File: config.mk
export PLATFORM = asap7
export DESIGN_NAME = prio_enc_disp
export DESIGN_NICKNAME = d
export VERILOG_FILES = /design/src/rtl/prio_enc_pkg.sv /design/src/rtl/prio_enc.sv /design/src/rtl/prio_enc_disp.sv
export SDC_FILE = /design/constraint.sdc
export NUM_CORES = 1
export LEC_CHECK = 0
export ABC_AREA = 1
export BUFFER_PORTS_ARGS = -buffer_cell BUFx2_ASAP7_75t_R
export CAP_MARGIN = 25
export CORE_UTILIZATION = 40
export CORNER = BC
export DETAILED_ROUTE_END_ITERATION = 8
export MAX_ROUTING_LAYER = M5
export PLACE_DENSITY = 0.67
export SLEW_MARGIN = 0
export SYNTH_ARGS = -nofsm -noshare
export SYNTH_HDL_FRONTEND = slang
export SYNTH_HIERARCHICAL = 1
export SYNTH_MINIMUM_KEEP_SIZE = 0
export SYNTH_SLANG_ARGS = --single-unit
File: constraint.sdc
# times in ps, capacitances in fF
create_clock -name clk -period 370 [get_ports clk]
set_input_delay 111 -clock clk [delete_from_list [all_inputs] [get_ports clk]]
set_output_delay 111 -clock clk [all_outputs]
set_load 1 [all_outputs]
File: src/rtl/prio_enc_pkg.sv
// Shared constants for the debounced priority encoder: 7-seg patterns and index width helper.
package prio_enc_pkg;

   localparam logic [7:0] SEG_BLANK = 8'hFF;

   // Active-low {dp,g,f,e,d,c,b,a} patterns for hex digits 0..F, dp always off.
   localparam logic [7:0] SEG_HEX [16] = '{
      8'hC0, 8'hF9, 8'hA4, 8'hB0, 8'h99, 8'h92, 8'h82, 8'hF8,
      8'h80, 8'h90, 8'h88, 8'h83, 8'hC6, 8'hA1, 8'h86, 8'h8E
   };

   function automatic int unsigned idx_width(input int unsigned n);
      return (n < 2) ? 1 : $clog2(n);
   endfunction

endpackage

File: src/rtl/prio_enc.sv
// Combinational N-to-W priority encoder; highest set bit wins, all-zero gives idx 0 / invalid.
module prio_enc
   import prio_enc_pkg::*;
#(
   parameter int unsigned N = 8,
   parameter int unsigned W = idx_width(N)
) (
   input  logic [N-1:0] vec,
   output logic [W-1:0] idx_c,
   output logic         valid_c
);

   logic found;

   // Downward scan; the found flag masks lower bits instead of breaking out of the loop.
   always_comb begin
      idx_c = '0;
      found = 1'b0;
      for (int i = int'(N) - 1; i >= 0; i--) begin
         if (!found && vec[i]) begin
            idx_c = W'(i);
            found = 1'b1;
         end
      end
      valid_c = found;
   end

endmodule

File: src/rtl/prio_enc_disp.sv
// Synchronised, debounced switch priority encoder with hold, change strobe and 7-seg drive.
module prio_enc_disp
   import prio_enc_pkg::*;
#(
   parameter int unsigned N             = 8,
   parameter int unsigned W             = idx_width(N),
   parameter int unsigned STABLE_CYCLES = 4
) (
   input  logic         clk,
   input  logic         rst,
   input  logic [N-1:0] sw,
   input  logic         hold,
   output logic [W-1:0] idx,
   output logic         valid,
   output logic         changed,
   output logic [7:0]   seg
);

   localparam int unsigned   CW      = $clog2(STABLE_CYCLES) + 1;
   localparam logic [CW-1:0] CNT_MAX = CW'(STABLE_CYCLES - 1);

   logic [N-1:0]  sw_m, sw_s;
   logic          hold_m, hold_s;
   logic [N-1:0]  cand, committed;
   logic [CW-1:0] cnt;
   logic [W-1:0]  enc_idx;
   logic          enc_valid;
   logic          commit_c;

   prio_enc #(.N(N), .W(W)) u_enc (
      .vec     (cand),
      .idx_c   (enc_idx),
      .valid_c (enc_valid)
   );

   // Candidate held long enough, input still agrees, not frozen, and actually new.
   assign commit_c = (cnt == CNT_MAX) && (sw_s == cand) && !hold_s && (cand != committed);

   // Two-flop synchronisers for the asynchronous pins.
   always_ff @(posedge clk or negedge rst) begin
      if (!rst) begin
         sw_m   <= '0;
         sw_s   <= '0;
         hold_m <= 1'b0;
         hold_s <= 1'b0;
      end else begin
         sw_m   <= sw;
         sw_s   <= sw_m;
         hold_m <= hold;
         hold_s <= hold_m;
      end
   end

   // Debounce: any disagreement reloads the candidate and restarts the count.
   always_ff @(posedge clk or negedge rst) begin
      if (!rst) begin
         cand <= '0;
         cnt  <= '0;
      end else if (sw_s != cand) begin
         cand <= sw_s;
         cnt  <= '0;
      end else if (cnt < CNT_MAX) begin
         cnt <= cnt + CW'(1);
      end
   end

   // Committed vector and registered outputs; strobe only when the encoded result moves.
   always_ff @(posedge clk or negedge rst) begin
      if (!rst) begin
         committed <= '0;
         idx       <= '0;
         valid     <= 1'b0;
         changed   <= 1'b0;
         seg       <= SEG_BLANK;
      end else begin
         changed <= 1'b0;
         if (commit_c) begin
            committed <= cand;
            idx       <= enc_idx;
            valid     <= enc_valid;
            seg       <= enc_valid ? SEG_HEX[4'(enc_idx)] : SEG_BLANK;
            changed   <= {enc_valid, enc_idx} != {valid, idx};
         end
      end
   end

endmodule

==> results by group, run 1 <==
Run status
  • Status: completed

Flow run
  • Max-cap viol count: 0

Global route
  • Global route total overflow: 0
  • Largest net degree at the start of global routing: 50
  • Global-route wire length before repair: ~940 um
  • All-layer global routing usage: 6.19%
  • Vias in the first global route: around 2100

Power
  • Pleak: around 21 nW
  • Pwr Total: 0.000280 W
  • Worst vdd ir: roughly 1.9 mV
  • Pwr Density: approximately 6000 mW/mm^2

Finish
  • Share of layout cells above drive strength 1: a little over a fifth
  • Area Growth Syn to Fin: 11.6%
  • Antenna Cells: 0
  • Fin cells: 407
  • Nets: around 340

Routing
  • DRC: 0
  • Detailed Routing Iterations Pass 1: 2
  • M4 Wirelength: between 20 and 25 um
  • DR WL/cell: 1.28 um
  • Antenna-violating nets left: 0
  • DR WL M3: ~280 um
  • Via/cell ratio: just over 5
  • Routed Wire Length: ~520 um
  • Wl on M2: about 210 um
  • Vias: 2094
  • DRT iter0 DRCs: 38

Timing
  • Final setup vio count: 0
  • Setup TNS: 0 ps
  • Crit share post-route: a little over two thirds
  • RSZ-0062 raised after global routing: false
  • Slew Viols, Final: 0
  • Skew final: between 4 and 5 ps
  • Fmax: between 3000 and 4000 MHz
  • Least-Margin Pin Slew: 169 ps
  • Worst rel slew slack: between 40 and 50%
  • Final min period: roughly 260 ps
  • Hold Fails Final Rpt: 0

Floorplanning
  • Die W: ~12 um
  • # rows: 37
  • Ports: 24
  • Die Y: approximately 12 um
  • Starting Density: around two fifths
  • CORE AREA: ~100 um^2
  • Die area: approximately 150 um^2

Synthesis
  • Synthesis-stage register bit count: 49
  • Average size of a mapped cell: 0.160 um^2
  • Ys async rst share: 100%
  • Cell with the most instances after synthesis: INVx1
  • Cell taking the most area after synthesis: DFFASRHQNx1
  • Cells after synthesis: ~260
  • Share of the synthesized area in the top cell type: roughly 44%
  • Post-synth top flop: DFFASRHQNx1
  • Synthesis Warnings: 33
  • Mapped Area: between 40 and 50 um^2
  • Post-synth top cells: INVx1 (55), DFFASRHQNx1 (49), AOI21x1 (21), NOR2x1 (19), NOR2x2 (19)
  • Area contributors post-synth: DFFASRHQNx1 (44%), NOR3x1 (6.9%), NOR2x2 (6.6%)
  • Seq/Total Area, Yosys: about 44%
  • Distinct cells, synth: 27

Placement
  • Placed cell count: roughly 400
  • IO buf count: 22
  • Gpl congestion: 0.541
  • Post-DP HPWL: about 400 um

Clocking
  • Reg clk slew, reported paths: around 34 ps
  • Worst skew pair latency: roughly 43 ps
  • CTS Hold Buffers Added: 0
  • CTS root buf: BUFx2
  • CTS sink cnt: 49
  • Num CTS Buffers: 5
  • Worst-case clock buffer depth: 2
  • CTS tree: built
  • Number of setup buffers added after CTS: 0
  • Htree depth: 2
  • CTS resizes: 0

Setup path
  • Cell Chain, Critical Path: INVx1 -> NOR2x2 -> NAND2x2 -> NOR2x2 -> NAND2x2 -> NAND2x2 -> INVx1 -> NOR2x1 -> OAI21x1 -> NOR3x1 -> NOR2x2
  • Max stage delay cell, worst path: DFFASRHQNx1
  • FF-to-FF Start: cand[5]$_DFFE_PN0P_
  • Buffers and inverters on the worst path: 2
  • CP Launch Type: flip-flop
  • Crit Path Category: flip-flop to flip-flop
  • Largest stage delay on the critical path: 64 ps
  • Worst EP required: about 400 ps
  • Beginning of the critical path: cand[5]$_DFFE_PN0P_
  • Top delay family on crit path: simple AND/OR/NAND/NOR gates
  • CP max FO: 8
  • CP arrival: around 290 ps
  • Worst Setup End Kind: flip-flop

Min path
  • Hold/Removal Path Class: flip-flop to flip-flop
  • HP Start: sw_m[5]$_DFF_PN0_
==> placed cells by master (no fill, tap or decap), drive strengths merged, types with 7 or more instances in the layout <==
cell type | netlist | final
AO21 | 7 | 7
AOI21 | 21 | 21
BUF | 10 | 30
DFFASRHQN | 49 | 49
INV | 58 | 60
NAND2 | 20 | 20
NOR2 | 38 | 38
NOR3 | 19 | 19
TIEHI | 1 | 50
XNOR2 | 15 | 15
XOR2 | 12 | 12
==> per-layer routing <==
layer / GRT usage, % / part of all wire (%)
M2: 10.9 / 41
M3: 9.92 / 53
M4: 1.34 / 4.6
M5: 0.912 / 1.3
M6: - / 0
M7: - / 0
==> cell families after synthesis <==
| group | Yosys count | share of synthesized area (%) |
|---|---|---|
| AO/OA/AOI/OAI | 32 | 8.53 |
| XOR/XNOR | 27 | 11.1 |
| buffers and inverters | 68 | 10.8 |
| flip-flops | 49 | 44.4 |
| other | 1 | 0.104 |
| AND/OR/NAND/NOR | 85 | 25.0 |
==> stage by stage <==
| stage | hold WS (ps) | setup WS [ps] | cell area (um^2) | util (%) |
|---|---|---|---|---|
| final | 31.6 | 108 | 46.7 | 46.1 |
| after global routing | 31.9 | 95.5 | 46.7 | 46.1 |
| after CTS | 31.8 | 108 | 46.7 | 46.1 |
| after detailed placement | 31.3 | 113 | 46.1 | 45.5 |
| after global placement | 31.0 | 119 | 46.0 | 45.3 |
| after floorplan | 30.8 | 140 | 44.0 | - |
==> path summary, 6_finish.rpt <==
kind | endpoint | slack [ps] | cells after the start
worst max-delay path | seg[3]$_DFFE_PN1P_ | 108 | 11
worst min-delay path | sw_s[5]$_DFF_PN0_ | 32 | 1
worst max register to register | seg[3]$_DFFE_PN1P_ | 108 | 11
worst min register to register | sw_s[5]$_DFF_PN0_ | 32 | 1
max in group asynchronous | seg[5]$_DFFE_PN1P_ | 211 | 1
min in group asynchronous | cnt[2]$_DFFE_PN0P_ | 100 | 1
==> registers in the layout (all words and copies together), names as in the netlist <==
signal / flops
valid: 1
hold_m: 1
sw_m: 8
hold_s: 1
idx: 3
changed: 1
seg: 7
committed: 8
sw_s: 8
cand: 8
cnt: 3
==> worst reg2reg max path, delay by kind of cell, from the launching register on <==
| kind | cells | stage delay (ps) |
|---|---|---|
| AOI/OAI and AO/OA | 1 | 14 |
| buffers and inverters | 2 | 45 |
| DFF | 1 | 64 |
| and+or+nand+nor | 8 | 124 |
==> area by class of cell <==
class / instances / area, um^2
fillers: 534 / 54.7
multi-input cells: 144 / 18.7
flip-flops and latches: 49 / 18.6
clock inverters: 2 / 0.175
inverters: 58 / 2.64
tie cells: 50 / 2.19
repair buffers: 24 / 1.84
clock buffers: 6 / 0.437
well taps: 74 / 2.16
==> power by group <==
group          internal, W  switching, W
combinational    0.0000160     0.0000276
sequential        0.000138    0.00000608
clock            0.0000261     0.0000661
Power figures use the tool's default switching activity.
==> inputs of run 2 (changes only) <==
- ABC_AREA: 1 -> 0
- clock period: 370 -> 270 ps (I/O delays scaled with it)
==> results by group, run 2 <==
Power
  • Pleak: ~17 nW
  • Pwr Density: roughly 9500 mW/mm^2
  • Worst vdd ir: 2.73 mV

Timing
  • Hold Fails Final Rpt: 0
  • Skew final: about 4.6 ps
  • Setup TNS: 0 ps
  • Final min period: ~230 ps
  • Least-Margin Pin Slew: 79.3 ps
  • Worst rel slew slack: approximately three quarters
  • Final setup vio count: 0
  • Slew Viols, Final: 0
  • Crit share post-route: between 80% and 90%
  • Fmax: 4330 MHz
  • RSZ-0062 raised after global routing: false

Global route
  • Vias in the first global route: between 1500 and 2000
  • Global-route wire length before repair: between 800 and 900 um
  • Global route total overflow: 0
  • All-layer global routing usage: 6.76%
  • Largest net degree at the start of global routing: 31

Routing
  • DRT iter0 DRCs: between 60 and 70
  • Vias: between 1500 and 2000
  • DRC: 0
  • Antenna-violating nets left: 0
  • Routed Wire Length: 466 um
  • Detailed Routing Iterations Pass 1: 2
  • DR WL/cell: about 1.4 um
  • Via/cell ratio: 5.36

Placement
  • IO buf count: 22
  • Gpl congestion: ~0.53
  • Post-DP HPWL: approximately 340 um
  • Cell Area, Placed: around 38 um^2

Synthesis
  • Mapped Area: approximately 33 um^2
  • Average size of a mapped cell: 0.165 um^2
  • Share of the synthesized area in the top cell type: a little under three fifths
  • Cell taking the most area after synthesis: DFFASRHQNx1
  • Synthesis-stage register bit count: 49
  • Area contributors post-synth: DFFASRHQNx1 (57%), INVx1 (6.1%), XOR2x2 (4.4%)
  • Cells after synthesis: just under 200
  • Distinct cells, synth: 27
  • Post-synth top cells: DFFASRHQNx1 (49), INVx1 (46), AND3x1 (12), AOI21x1 (12), AO21x1 (10)
  • Seq/Total Area, Yosys: about 57%
  • Post-synth top flop: DFFASRHQNx1
  • Ys async rst share: 100%
  • Cell with the most instances after synthesis: DFFASRHQNx1
  • Synthesis Warnings: 33

Finish
  • Nets: roughly 280
  • Area Growth Syn to Fin: 17.3%
  • # fillers: roughly 430
  • FF+latch area: around 19 um^2
  • Area of the multi-input gates: 11.2 um^2
  • Final Instance Area: ~38 um^2
  • Antenna Cells: 0
  • Commonest non-fill, non-tap cell in the layout: TIEHIx1
  • Most frequent cells in the layout: TIEHIx1 (50), DFFASRHQNx1 (49), INVx1 (46), BUFx2 (27)
  • Share of layout cells above drive strength 1: 25.7%

Run status
  • Status: completed

Setup path
  • Max stage delay cell, worst path: DFFASRHQNx1
  • Reg2reg end: seg[6]$_DFFE_PN1P_
  • Worst setup path end: seg[6]$_DFFE_PN1P_
  • Crit Path Category: flip-flop to flip-flop
  • CP Launch Type: flip-flop
  • R2R setup slack: approximately 39 ps
  • Largest stage delay on the critical path: between 50 and 60 ps
  • Beginning of the critical path: cand[5]$_DFFE_PN0P_
  • R2R depth: 9
  • FF-to-FF Start: cand[5]$_DFFE_PN0P_
  • Most used cell, CP: INVx1
  • Worst EP required: 298 ps
  • CP max FO: 9
  • Cell Chain, Critical Path: INVx1 -> OR4x2 -> INVx1 -> AO221x2 -> AND3x1 -> INVx1 -> OA21x2 -> AND4x2 -> AOI21x1
  • CP arrival: about 260 ps
  • Worst Setup End Kind: flip-flop

Floorplanning
  • Die W: around 11 um
  • Die Y: roughly 11 um
  • Die area: 122 um^2
  • Ports: 24
  • # rows: 33
  • Starting Density: 40.8%
  • CORE AREA: about 80 um^2

Clocking
  • Htree depth: 2
  • Number of setup buffers added after CTS: 0
  • Num CTS Buffers: 5
  • CTS resizes: 0
  • CTS Hold Buffers Added: 0
  • CTS tree: built
  • CTS sink cnt: a little under 50
  • Worst skew pair latency: 42 ps
  • Reg clk slew, reported paths: ~33 ps
  • Worst-case clock buffer depth: 2
  • CTS root buf: BUFx2

Flow run
  • Max-cap viol count: 0

Min path
  • Hold/Removal Path Class: flip-flop to flip-flop
-- run 2: cell families (layout without fill, tap and decap cells) --
kind of cell,Yosys count,after routing,share of synthesized area (%)
adder cells (fa/ha/maj),1,1,0.400
buffers and inverters,56,80,9.12
flip-flops,49,49,56.7
AND/OR/NAND/NOR,34,34,10.8
XOR/XNOR,23,23,11.6
other,1,50,0.133
AO/OA/AOI/OAI,35,35,11.3
-- run 2: cell type report --
class / count / share of cell area (%)
tie: 50 / 5.69
tap: 66 / 5.00
sequential: 49 / 48.3
timing repair buffer: 27 / 5.31
clock buffer: 5 / 0.948
multi-input combinational: 93 / 29.0
clock inverter: 2 / 0.493
inverter: 46 / 5.23
-- run 2: critical path: cells and delay by family (launching register included) --
family | cells | cell delay, ps
compound gates | 3 | 53
buf+inv | 3 | 31
flops | 1 | 58
simple gates | 3 | 73
-- run 2: metrics by stage --
step | cells | total power [W] | util (%) | hold WS [ps] | worst slack (ps)
detailed placement | 331 | 0.000248 | 47.2 | 31.1 | 46.6
global placement | 331 | 0.000247 | 47.2 | 30.9 | 50.3
floorplan | 248 | 0.000237 | - | 30.8 | 48.4
global route | 338 | 0.000378 | 47.9 | 29.2 | 29.6
CTS | 338 | 0.000367 | 47.9 | 28.6 | 39.5
finish | 338 | 0.000364 | 47.9 | 29.4 | 39.1
-- run 2: where the power goes --
| group | internal [W] | switching, W | leakage, nW | total, W |
|---|---|---|---|---|
| logic | 0.0000202 | 0.0000255 | 11.3 | 0.0000457 |
| clock network | 0.0000316 | 0.0000902 | 0.364 | 0.000122 |
| registers | 0.000189 | 0.00000711 | 5.38 | 0.000196 |
| total | 0.000241 | 0.000123 | 17.1 | 0.000364 |
-- run 2: layer usage --
layer  global-route usage [%]  routed length [um]
M7                          -                   0
M6                          -                   0
M5                       1.37                   8
M4                       1.54                  25
M3                       10.8                 240
M2                       11.6                 191
-- run 2: worst min path at each step --
| stage | startpoint | endpoint | cells after the start |
|---|---|---|---|
| 2_1_floorplan | hold_m$_DFF_PN0_ | hold_s$_DFF_PN0_ | 1 |
| 3_3_place_gp | sw_m[1]$_DFF_PN0_ | sw_s[1]$_DFF_PN0_ | 1 |
| 5_1_grt | sw_m[3]$_DFF_PN0_ | sw_s[3]$_DFF_PN0_ | 1 |
| 4_1_cts | sw_m[3]$_DFF_PN0_ | sw_s[3]$_DFF_PN0_ | 1 |
| 6_report | sw_m[3]$_DFF_PN0_ | sw_s[3]$_DFF_PN0_ | 1 |
| 3_5_place_dp | sw_m[6]$_DFF_PN0_ | sw_s[6]$_DFF_PN0_ | 1 |
